$ cat src/rtl/bsk_pkg.sv
// Shared definitions for the BSK command path (also used by the PRD register block).
package bsk_pkg;

   localparam int COM_WIDTH    = 16;
   localparam int PRESC_DEF    = 250;
   localparam int FILT_LEN_DEF = 4;

   typedef logic [COM_WIDTH-1:0] com_t;

endpackage

$ cat src/rtl/bsk_debounce_ch.sv
// One command channel: 2-FF synchroniser on the active-low raw line followed by a
// consecutive-sample filter that advances only on prescaler ticks.
module bsk_debounce_ch
   import bsk_pkg::*;
#(
   parameter int FILT_LEN = FILT_LEN_DEF
) (
   input  logic clk,
   input  logic srst_i,
   input  logic tick_i,
   input  logic com_n_i,
   output logic com_o,
   output logic change_o
);

   localparam int CW = $clog2(FILT_LEN);

   logic          sync1_q;
   logic          sync2_q;
   logic          com_q;
   logic          com_d;
   logic [CW-1:0] cnt_q;
   logic [CW-1:0] cnt_d;
   logic          sample;

   assign sample = ~sync2_q;

   // A sample equal to the accepted level restarts the count: no integration.
   always_comb begin
      cnt_d    = cnt_q;
      com_d    = com_q;
      change_o = 1'b0;
      if (tick_i) begin
         if (sample == com_q) begin
            cnt_d = '0;
         end else if (cnt_q == CW'(FILT_LEN - 1)) begin
            com_d    = sample;
            cnt_d    = '0;
            change_o = 1'b1;
         end else begin
            cnt_d = cnt_q + 1'b1;
         end
      end
   end

   always_ff @(posedge clk) begin
      if (srst_i) begin
         sync1_q <= 1'b1;
         sync2_q <= 1'b1;
         com_q   <= 1'b0;
         cnt_q   <= '0;
      end else begin
         sync1_q <= com_n_i;
         sync2_q <= sync1_q;
         com_q   <= com_d;
         cnt_q   <= cnt_d;
      end
   end

   assign com_o = com_q;

endmodule

$ cat src/rtl/bsk_com_filter.sv
// Command input conditioning: per-channel debounce, shared sample-tick prescaler,
// window-valid status and change pulse / sticky change mask for the bus side.
module bsk_com_filter
   import bsk_pkg::*;
#(
   parameter int WIDTH    = COM_WIDTH,
   parameter int PRESC    = PRESC_DEF,
   parameter int FILT_LEN = FILT_LEN_DEF
) (
   input  logic             clk,
   input  logic             iRes,
   input  logic [WIDTH-1:0] iCom,
   input  logic             iAck,
   output logic [WIDTH-1:0] oCom,
   output logic             oValid,
   output logic             oChg,
   output logic [WIDTH-1:0] oChgMask
);

   localparam int PW = $clog2(PRESC + 1);
   localparam int TW = $clog2(FILT_LEN);

   logic [PW-1:0]    presc_q;
   logic [PW-1:0]    presc_d;
   logic             tick;
   logic [TW-1:0]    tcnt_q;
   logic [TW-1:0]    tcnt_d;
   logic             valid_q;
   logic             valid_d;
   logic             chg_q;
   logic [WIDTH-1:0] mask_q;
   logic [WIDTH-1:0] mask_d;
   logic [WIDTH-1:0] change;

   assign tick    = (presc_q == PW'(PRESC - 1));
   assign presc_d = tick ? '0 : presc_q + 1'b1;

   // oValid marks the end of the first complete filter window after reset.
   always_comb begin
      tcnt_d  = tcnt_q;
      valid_d = valid_q;
      if (tick && !valid_q) begin
         if (tcnt_q == TW'(FILT_LEN - 1)) begin
            valid_d = 1'b1;
         end else begin
            tcnt_d = tcnt_q + 1'b1;
         end
      end
   end

   // Acceptances coinciding with iAck survive the clear.
   assign mask_d = iAck ? change : (mask_q | change);

   generate
      for (genvar gi = 0; gi < WIDTH; gi++) begin : g_ch
         bsk_debounce_ch #(
            .FILT_LEN (FILT_LEN)
         ) u_ch (
            .clk      (clk),
            .srst_i   (iRes),
            .tick_i   (tick),
            .com_n_i  (iCom[gi]),
            .com_o    (oCom[gi]),
            .change_o (change[gi])
         );
      end
   endgenerate

   always_ff @(posedge clk) begin
      if (iRes) begin
         presc_q <= '0;
         tcnt_q  <= '0;
         valid_q <= 1'b0;
         chg_q   <= 1'b0;
         mask_q  <= '0;
      end else begin
         presc_q <= presc_d;
         tcnt_q  <= tcnt_d;
         valid_q <= valid_d;
         chg_q   <= |change;
         mask_q  <= mask_d;
      end
   end

   assign oValid   = valid_q;
   assign oChg     = chg_q;
   assign oChgMask = mask_q;

endmodule
$ cat config.mk
export PLATFORM = asap7
export DESIGN_NAME = bsk_com_filter
export DESIGN_NICKNAME = d
export VERILOG_FILES = /design/src/rtl/bsk_pkg.sv /design/src/rtl/bsk_debounce_ch.sv /design/src/rtl/bsk_com_filter.sv
export SDC_FILE = /design/constraint.sdc
export NUM_CORES = 1
export LEC_CHECK = 0
export BUFFER_PORTS_ARGS = -buffer_cell BUFx4_ASAP7_75t_R
export CAP_MARGIN = 0
export CORE_AREA = 1.2 1.2 12 12.2
export CORNER = BC
export CTS_CLUSTER_DIAMETER = 15
export DETAILED_ROUTE_END_ITERATION = 10
export DIE_AREA = 0 0 13.2 13.4
export HOLD_SLACK_MARGIN = 12.0
export PLACE_DENSITY = 0.82
export SLEW_MARGIN = 25
export SYNTH_ARGS = -nofsm -noshare
export SYNTH_HDL_FRONTEND = slang
export SYNTH_SLANG_ARGS = --single-unit
$ cat constraint.sdc
# times in ps, capacitances in fF
create_clock -name clk -period 235 [get_ports clk]
set_input_delay 23.5 -clock clk [delete_from_list [all_inputs] [get_ports clk]]
set_output_delay 23.5 -clock clk [all_outputs]
set_load 0.5 [all_outputs]
==> results of run 1 <==
-- logic make-up after synthesis --
kind of cell	count (synthesis)	share of synthesized area, %
XOR/XNOR	18	4.29
AND/OR/NAND/NOR	176	23.5
AO/OA/AOI/OAI	101	16.6
buffers and inverters	106	8.78
flip-flops	108	46.8
-- critical path: stages (launching register included) --
cell and delay [ps]:
DFFHQNx1 48, OR4x1 29, OR5x2 53, BUFx3 28, OR2x2 23, OR3x1 23, AOI21x1 9
-- where the power goes --
group	leakage, nW	total, mW	switching [mW]	internal [mW]
combinational	32.9	0.0702	0.0320	0.0382
sequential	16.9	0.704	0.00774	0.696
clock	1.45	0.403	0.227	0.176
total	51.2	1.18	0.267	0.910
-- routing by layer --
metal | vias up | GRT usage [%] | part of all wire [%] | routed length [µm]
M2 | 2299 | 17.3 | 39 | 439
M1 | 1805 | - | - | -
M4 | 42 | 2.54 | 7.2 | 80
M5 | 0 | 2.49 | 3.1 | 34
M3 | 185 | 16.1 | 50 | 558
M6 | 0 | 0 | 0 | 0
M7 | - | 0 | 0 | 0
-- cell usage after synthesis --
| library cell | count |
|---|---|
| OR5x1 | 1 |
| NOR3x1 | 1 |
| AND4x1 | 2 |
| OA21x2 | 22 |
| OR3x1 | 34 |
| OAI21x1 | 8 |
| BUFx3 | 3 |
| OR2x2 | 31 |
| BUFx2 | 33 |
| NOR2x1 | 19 |
| XOR2x2 | 18 |
| AO21x1 | 15 |
| OA33x2 | 6 |
| AOI21x1 | 21 |
| OR4x1 | 18 |
| AND2x2 | 4 |
| AND3x1 | 7 |
| BUFx6f | 1 |
| DFFHQNx1 | 108 |
| BUFx4f | 1 |
| INVx1 | 68 |
| NAND2x1 | 59 |
| OA211x2 | 29 |
-- state kept, by name, indices dropped and copies added (netlist names) --
signal,flops
oChg,1
tcnt_q,2
oChgMask,16
g_ch.u_ch.sync1_q,16
presc_q,8
g_ch.u_ch.com_o,16
g_ch.u_ch.cnt_q,32
oValid,1
g_ch.u_ch.sync2_q,16
-- timing repair --
action                                  CTS  global route
hold buffers                             34             4
hold endpoints to repair                 34             4
endpoints found under the setup margin    0            11
gates resized for setup                   0             1
-- final timing paths --
check / from / endpoint / cells past startpoint
setup reg to reg: presc_q[3] / g_ch[10].u_ch.cnt_q[1] / 6
hold reg to reg: g_ch[6].u_ch.sync1_q / g_ch[6].u_ch.sync2_q / 1
hold / removal: iCom[0] / g_ch[0].u_ch.sync1_q / 4
setup / recovery: presc_q[3] / g_ch[10].u_ch.cnt_q[1] / 6
-- per-stage QoR --
step           hold slack, ps  instances  setup slack [ps]  util (%)  total power [mW]
6_report                 14.6        668              6.52      67.0              1.18
5_1_grt                  12.6        668             0.652      67.0              1.20
4_1_cts                  13.2        664              1.27      66.7              1.18
3_5_place_dp             30.6        614              7.88      63.0             0.788
3_3_place_gp             30.5        614              12.9      63.0             0.788
2_1_floorplan            28.1        509              25.1         -             0.773
-- final cells by class --
class | instances | area share (%)
clock buffers | 14 | 2.12
inverters | 68 | 3.83
flip-flops and latches | 108 | 40.5
well taps | 80 | 3.00
repair buffers | 101 | 11.9
multi-input cells | 295 | 38.5
clock inverters | 2 | 0.225
==> impl_results.md, run 1 <==
- Final std cell area, no fill: between 70 and 80 µm²
- Post-Syn Instances: ~510
- Crit end category: flop
- Fillers: 572
- Multi-input combinational cell area: between 20 and 30 µm²
- Syn nets: between 500 and 600
- CP Max Fanout: 15
- Via/cell ratio: approximately 6.5
- Post-synth top area share: between 40% and 50%
- Final period utilization: between 90% and 100%
- Synth warn: 1
- Gr ovfl total: 0
- Largest net degree at the start of global routing: between 50 and 60
- Drt wl/cell: 1.67 µm
- Crit path launch type: flop
- Worst slew margin: slightly above 70%
- CTS sink cnt: between 100 and 150
- Core Rows: 40
- Chip Width: 13.2 µm
- Buffers on Ports: between 50 and 60
- Htree depth: 3
- First-pass GRT wire length: roughly 1.9 mm
- Final Max Tran Viols: 0
- Actual slew at the worst max-slew pin: approximately 87 ps
- Commonest non-fill, non-tap cell in the layout: DFFHQNx1
- TritonCTS Buffers: 9
- GR Util All Layers: between 7 and 8%
- Min Tclk post-route: approximately 230 ps
- P&R area growth vs syn: 15.5%
- Netlist cell types: 23
- F_max: around 4400 MHz
- Vias in the first global route: between 4000 and 5000
- Fraction of layout cells with a size suffix above 1: between 30% and 40%
- Max VDD drop: between 0.007 and 0.008 V
- Flop and latch count out of synthesis: between 100 and 150
- Register area: 31.5 µm²
- IO Pins: 53
- Pwr Density: around 15000 nW/µm²
- Register area share after synthesis: between 40% and 50%
- Pre-antenna DRT Iters: 3
- Residual DRC count: 0
- Lkg Pwr: between 50 and 60 nW
- Outcome: finished clean
- Core ar.: 116 µm²
- Clock Tree Buf Depth: 2
- Worst EP required: roughly 270 ps
- CTS root buffer: BUFx4
- Clock Skews: ~3.6 ps
- Final Wtd Congestion: 0.531
- Mapped Area: 67.3 µm²
- Via count: approximately 4300
- Setup TNS: 0 ps
- HP Class: in -> reg
- Syn Area/Cell: around 0.13 µm²
- Reg2Reg Setup Slack: ~6.5 ps
- CTS clk-pin slew, worst paths: 22 ps
- Die extent in y: around 13 µm
- TritonCTS clock tree: built
- Most frequent cells in the layout: DFFHQNx1 (108), INVx1 (68), BUFx4 (61)
- Final net count: ~600
- Setup violators final: 0
- Endpoints failing hold: 0
- DR iter-0 viols: between 90 and 100
- HPWL after DPL: 755 µm
- Max-cap viol count: 0
- Worst-skew pair later-pin latency: roughly 50 ps
- DRT antenna net count: 0
- Antenna cell count: 0
- WP data arrival: about 270 ps
- Die area: roughly 180 µm²
- Drt total wl: 1.11 mm
- Placed inst area: 73.1 µm²
- Starting density of the core: between 50% and 60%
- Post-CTS Setup Inserts: 0
- Synth top area cells: DFFHQNx1 (47%), NAND2x1 (7.7%), OA211x2 (5.0%)
- Worst Setup Path Type: reg -> reg
- RSZ-0062 raised after global routing: no
- Synth area leader: DFFHQNx1
Note: power is estimated with default switching activity, not from simulation.
==> inputs of run 2 (changes only) <==
ABC_AREA = 1   (was not set)
CORE_AREA = 1.2 1.2 12.3 12.5   (was 1.2 1.2 12 12.2)
DIE_AREA = 0 0 13.5 13.7   (was 0 0 13.2 13.4)
==> run 2 against run 1 <==
- cell area up 4.1%
- non-clock buffer count down 3
- die area increased by 4.6%
- synthesized cell count grew 0.79%
- sequential power is essentially flat
- global-route usage decreased by 0.50 points
- register-to-register slack gained 23 ps
- count of clock-buffer cells in the layout did not move
- highest routed layer unchanged
==> impl_results.md, run 2 <==
- Outcome: finished clean
- WP buf/inv: 1 (unchanged)
- Crit end category: flop
- Largest family of logic cells by synthesized area: simple AND/OR/NAND/NOR gates
- Post-synth ARST share: 0% (unchanged)
- Flop and latch count out of synthesis: 108 (unchanged)
- GR peak layer: M3
- Adder-cell share of the synthesized area: 0% (unchanged)
- Crit-path slowest cell: DFFHQNx1
- Complex-gate fraction of the synthesized area: 18.5% (+1.9 points)
- Worst Setup Path Type: reg -> reg
- IO Pins: 53 (unchanged)
- Largest net degree at the start of global routing: 30 (-44%)
- Chip Width: 13.5 µm (+2.3%)
- Starting density of the core: 58.0% (+0.058 points)
- Clock Skews: 3.36 ps (-0.266 ps)
- M2 Use GR: 14.9% (-2.3 points)
- Endpoints failing hold: 0 (unchanged)
- Post-CTS Setup Inserts: 0 (unchanged)
- First-pass GRT wire length: 1.81 mm (-3.5%)
- M4 WL: 58 µm (-28%)
- Max VDD drop: 0.00901 V (+13%)
- CTS sink cnt: 108 (unchanged)
- Final Wtd Congestion: 0.538 (+1.1%)
- Residual DRC count: 0 (unchanged)
- Final net count: 605 (+0.50%)
- Htree depth: 3 (unchanged)
- TritonCTS clock tree: built
- Min Tclk post-route: 205 ps (-23.3 ps)
- Max-cap viol count: 0 (unchanged)
- Syn nets: 532 (+0.76%)
- M3 Usage GRT: 15.6% (-0.54 points)
- Most frequent cells in the layout: DFFHQNx1 (108), INVx1 (78), NAND2x1 (77)
- Die extent in y: 13.7 µm (+2.2%)
- Lkg Pwr: 48.0 nW (-6.4%)
- Setup TNS: 0 ps (unchanged)
- CTS clk-pin slew, worst paths: 22 ps (about the same)
- Via count: 4186 (-3.3%)
- Actual slew at the worst max-slew pin: 124 ps (+37.0 ps)
- M3 WL: 555 µm (-0.54%)
- Drt total wl: 1.05 mm (-5.5%)
- Predominant post-synthesis flop cell: DFFHQNx1
- Mapped Area: 70.8 µm² (+5.2%)
- Gr ovfl total: 0 (unchanged)
- XOR/XNOR share of the synthesized area: 3.63% (-0.66 points)
- Number of flip-flops in the largest register: 32 (unchanged)
- Syn Area/Cell: 0.138 µm² (+4.4%)
- Vias in the first global route: 4175 (-1.7%)
- Pre-antenna DRT Iters: 4 (+1)
- Antenna cell count: 0 (unchanged)
- Post-Syn Instances: 513 (+0.79%)
- HPWL after DPL: 748 µm (-0.83%)
- CP top delay family: simple AND/OR/NAND/NOR gates
- CP peak stage delay: 54 ps (about the same)
- P&R area growth vs syn: 14.4%
- Commonest non-fill, non-tap cell in the layout: DFFHQNx1
- Post-synth top area share: 44.5% (-2.3 points)
- Wl on M2: 394 µm (-10%)
- WP data arrival: 241 ps (-24 ps)
- Fraction of layout cells with a size suffix above 1: 31.1% (-7.7 points)
- Simple-Gate Fraction of Synth Area: 24.4% (+0.90 points)
- RSZ-0062 raised after global routing: no
- Register area share after synthesis: 44.5% (-2.3 points)
- Synth warn: 1 (unchanged)
- Synth area leader: DFFHQNx1
- GR M4 Demand/Resource: 2.09% (-0.45 points)
- Final Max Tran Viols: 0 (unchanged)
- Post-synth top cells: DFFHQNx1 (108), INVx1 (78), NAND2x1 (77), NOR2x1 (41), BUFx2 (31)
- TritonCTS Buffers: 9 (unchanged)
- CP Max Fanout: 20 (+5)
- DR iter-0 viols: 104 (+12%)
- Core Rows: 41 (+2.5%)
- HP Class: in -> reg
- Most frequent cell after synthesis: DFFHQNx1
- Worst EP required: 271 ps (about the same)
- F_max: 4870 MHz (+11%)
- Buffers on Ports: 52 (unchanged)
- Via/cell ratio: 6.24 (-3.8%)
- CP Cell Sequence: NOR2x1 > NAND2x2 > NOR2x2 > BUFx6f > NAND2x2 > NOR2x1 > AOI211x1
- Pwr Density: 14400 nW/µm² (-4.6%)
- Worst slew margin: 61.2% (-12 points)
- Die area: 185 µm² (+4.6%)
- Drt wl/cell: 1.57 µm (-5.9%)
- Worst-skew pair later-pin latency: 49 ps (about the same)
- Netlist cell types: 26 (+13%)
- CTS root buffer: BUFx4
- Setup violators final: 0 (unchanged)
- Clock Tree Buf Depth: 2 (unchanged)
- Most flop-heavy register: g_ch.u_ch.cnt_q
- GR Util All Layers: 7.39% (-0.50 points)
- Crit path launch type: flop
- Synth top area cells: DFFHQNx1 (45%), NAND2x1 (9.5%), NOR2x1 (5.1%)
- DRT antenna net count: 0 (unchanged)
- Post-layout util: 66.4% (-0.60 points)
- Core ar.: 122 µm² (+5.1%)
- Final period utilization: 87.3% (-9.9 points)
-- run 2: metal layers --
| layer | vias up | share of wire (%) |
|---|---|---|
| M1 | 1758 | - |
| M2 | 2235 | 37 |
| M3 | 144 | 53 |
| M4 | 49 | 5.5 |
| M5 | 0 | 4.3 |
| M6 | 0 | 0 |
| M7 | - | 0 |
-- run 2: tightest hold or removal path, delay by kind of cell --
family | cells | cell delay, ps
buf+inv | 2 | 42
compound gates | 1 | 9
-- run 2: repair_timing --
item                       in CTS  in global routing
hold endpoints to repair       33                  1
setup endpoints to repair       0                  0
resized for setup               0                  0
hold buffers                   35                  1
-- run 2: stage by stage --
stage	hold slack, ps	power (mW)	setup slack [ps]	std cells	cell area (µm²)
floorplan	28.1	0.777	39.3	513	70.8
global placement	30.6	0.791	37.6	621	76.6
detailed placement	30.9	0.791	33.5	621	76.6
CTS	12.3	1.17	33.9	670	80.9
global route	12.1	1.20	25.1	671	80.9
finish	14.1	1.17	29.8	671	80.9
-- run 2: cells by family after synthesis --
group,after synthesis
AOI/OAI and AO/OA,99
and+or+nand+nor,176
buffers and inverters,114
xor gates and xnor gates,16
DFF,108
-- run 2: where the power goes --
group / total (mW) / internal (mW) / switching, mW / leakage [nW]
Sequential: 0.703 / 0.696 / 0.00756 / 16.9
Clock: 0.393 / 0.180 / 0.213 / 1.40
Combinational: 0.0729 / 0.0379 / 0.0349 / 29.7
-- run 2: cell type report --
class                           instances  area [µm²]
Clock buffer                           14        1.74
Fill cell                             603        41.0
Inverter                               78        3.41
Multi-Input combinational cell        291        32.9
Sequential cell                       108        31.5
Tap cell                               82        2.39
Timing Repair Buffer                   98        8.98
-- run 2: final timing paths --
| path | start | to | slack, ps | depth (start not counted) |
|---|---|---|---|---|
| hold / removal | iRes | oChgMask[1] | 14 | 3 |
| hold reg to reg | g_ch[14].u_ch.sync1_q | g_ch[14].u_ch.sync2_q | 28 | 1 |
| setup / recovery | presc_q[6] | g_ch[1].u_ch.com_o | 30 | 7 |
| setup reg to reg | presc_q[6] | g_ch[1].u_ch.com_o | 30 | 7 |
==> inputs of run 3 (changes only) <==
MAX_ROUTING_LAYER = M5   (was not set)
==> run 3 against run 2 <==
- sequential power is essentially flat
- register-to-register slack is essentially flat
- maximum frequency shrank 0.26%
- core utilization grew 0.18 points
- flip-flop and latch count is the same
- first-iteration DRC count shrank 43%
- critical path depth is the same
- count of clock-buffer cells in the layout is the same
- final cell count grew 0.30%
- wire length shrank 0.28%
- worst setup slack lost 0.54 ps
- critical path type unchanged
- highest routed layer unchanged
==> impl_results.md, run 3 (synthesis results as in run 2) <==
- Die area: 185 µm² (unchanged)
- Commonest non-fill, non-tap cell in the layout: DFFHQNx1
- Buffers on Ports: 52 (unchanged)
- First-pass GRT wire length: 1.79 mm (-0.83%)
- Worst Setup EP: g_ch[1].u_ch.com_o
- Lkg Pwr: 48.1 nW (+0.41%)
- R2r worst-path depth: 7 (unchanged)
- Net Switching: 263 µW (+3.0%)
- CTS clk-pin slew, worst paths: 24 ps (+2 ps)
- Core ar.: 122 µm² (unchanged)
- Final Max Tran Viols: 0 (unchanged)
- Most flop-heavy register: g_ch.u_ch.cnt_q
- Die extent in y: 13.7 µm (unchanged)
- CTS sink cnt: 108 (unchanged)
- Setup violators final: 0 (unchanged)
- Register area: 31.5 µm² (unchanged)
- Vias in the first global route: 4093 (-2.0%)
- Drt total wl: 1.05 mm (-0.28%)
- Reg2Reg Setup Slack: 29 ps (about the same)
- Power share of the clock group: 35.1% (+1.5 points)
- Fillers: 637 (+5.6%)
- Drt wl/cell: 1.56 µm (-0.58%)
- Outcome: finished clean
- TritonCTS clock tree: built
- Clock Skews: 4.27 ps (+0.914 ps)
- P&R area growth vs syn: 14.7%
- Combinational power share: 6.1% (about the same)
- Pwr Density: 14700 nW/µm² (+1.9%)
- Gr ovfl total: 0 (unchanged)
- Core Rows: 41 (unchanged)
- Internal: 932 µW (+2.0%)
- Worst Setup Path Type: reg -> reg
- Pre-antenna DRT Iters: 3 (-1)
- Worst slew margin: 62.3% (+1.1 points)
- Via count: 4111 (-1.8%)
- Crit path launch type: flop
- Worst R2R End: g_ch[1].u_ch.com_o
- Reg2reg start: presc_q[6]
- Number of flip-flops in the largest register: 32 (unchanged)
- Fraction of layout cells with a size suffix above 1: 31.3% (+0.23 points)
- TritonCTS Buffers: 9 (unchanged)
- Htree depth: 3 (unchanged)
- Residual DRC count: 0 (unchanged)
- PostCTS Resize Cnt: 0 (unchanged)
- Antenna cell count: 0 (unchanged)
- Clock Tree Buf Depth: 2 (unchanged)
- IO Pins: 53 (unchanged)
- WP data arrival: 241 ps (about the same)
- Crit end category: flop
- Via/cell ratio: 6.11 (-2.1%)
- CP Max Fanout: 20 (unchanged)
- DRT antenna net count: 0 (unchanged)
- Most frequent cells in the layout: DFFHQNx1 (108), INVx1 (78), NAND2x1 (77)
- Max VDD drop: 0.00682 V (-24%)
- Final Wtd Congestion: 0.593 (+10%)
- Min Tclk post-route: 206 ps (+0.541 ps)
- Final net count: 605 (unchanged)
- RSZ-0062 raised after global routing: no
- GR Util All Layers: 9.37% (+2.0 points)
- Worst EP required: 271 ps (about the same)
- Setup TNS: 0 ps (unchanged)
- Max-cap viol count: 0 (unchanged)
- Reg power frac: 58.8% (-1.4 points)
- Actual slew at the worst max-slew pin: 121 ps (-3.50 ps)
- Starting density of the core: 58.0% (unchanged)
- Multi-input combinational cell area: 32.9 µm² (unchanged)
- Chip Width: 13.5 µm (unchanged)
- Sw Share: 22.0% (+0.17 points)
- HPWL after DPL: 748 µm (about the same)
- Critical Path Start: presc_q[6]
- Worst-skew pair later-pin latency: 50 ps (about the same)
- CTS root buffer: BUFx4
- DR iter-0 viols: 59 (-43%)
- Placed inst area: 76.6 µm² (unchanged)
- Final std cell area, no fill: 81.2 µm² (+0.27%)
- Final Total Pwr: 1.19 mW (+2.2%)
- Final period utilization: 87.5% (+0.23 points)
- HP Class: in -> reg
- Hold WS: 14.4 ps (+0.298 ps)
- Largest net degree at the start of global routing: 30 (unchanged)
- F_max: 4860 MHz (-0.26%)
- Endpoints failing hold: 0 (unchanged)
-- run 3: cell types whose count changed in the layout (fill, tap and decap cells not counted) --
cell    previous run  this run
BUFx4f             3         1
INVx3              0         2
BUFx12             2         3
BUFx2             36        37
-- run 3: repair_timing --
action                                 4_1_cts  5_1_grt
endpoints found under the hold margin       33        1
setup buffers                                0        0
hold buffers                                35        1
-- run 3: final cells by class --
| class | count | area share, % |
|---|---|---|
| Multi-Input combinational cell | 291 | 40.6 |
| Sequential cell | 108 | 38.8 |
| Timing Repair Buffer | 98 | 11.1 |
| Inverter | 78 | 4.20 |
| Tap cell | 82 | 2.95 |
| Clock buffer | 14 | 2.23 |
| Clock inverter | 2 | 0.180 |
-- run 3: how the worst min path moves through the flow --
stage / endpoint / cells after the start / from / slack [ps]
floorplan: g_ch[0].u_ch.sync1_q / 1 / iCom[0] / 28
global placement: g_ch[3].u_ch.sync2_q / 1 / g_ch[3].u_ch.sync1_q / 31
detailed placement: g_ch[1].u_ch.sync2_q / 1 / g_ch[1].u_ch.sync1_q / 31
CTS: oChgMask[1] / 3 / iRes / 13
global route: g_ch[11].u_ch.sync1_q / 4 / iCom[11] / 13
finish: g_ch[14].u_ch.sync1_q / 4 / iCom[14] / 14
-- run 3: power by group through the flow --
stage | Sequential [mW] | Combinational, mW | Clock, mW
global placement | 0.731 | 0.0595 | 0
CTS | 0.703 | 0.0727 | 0.425
detailed placement | 0.731 | 0.0602 | 0
global route | 0.704 | 0.0763 | 0.442
finish | 0.703 | 0.0729 | 0.419
floorplan | 0.730 | 0.0460 | 0
-- run 3: worst max-delay path: stages (launching register included) --
cell,delay [ps]
DFFHQNx1,55
NOR2x1,18
NAND2x2,13
NOR2x2,25
BUFx6f,31
NAND2x2,19
NOR2x1,11
AOI211x1,12
-- run 3: stage by stage --
step                      std cells  worst slack (ps)  util (%)
after floorplan                 513              39.3         -
after global placement          621              37.5      62.8
after detailed placement        621              34.7      62.8
after CTS                       672              33.7      66.5
after global routing            673              23.0      66.5
final                           673              29.3      66.5
-- run 3: metal layers --
| metal | vias to the layer above | wire, µm | part of all wire [%] | global-route usage (%) |
|---|---|---|---|---|
| M7 | - | 0 | 0 | - |
| M6 | 0 | 0 | 0 | - |
| M5 | 0 | 45 | 4.3 | 2.90 |
| M4 | 52 | 47 | 4.5 | 1.55 |
| M3 | 139 | 550 | 52 | 15.1 |
| M2 | 2160 | 406 | 39 | 15.4 |
| M1 | 1760 | - | - | - |
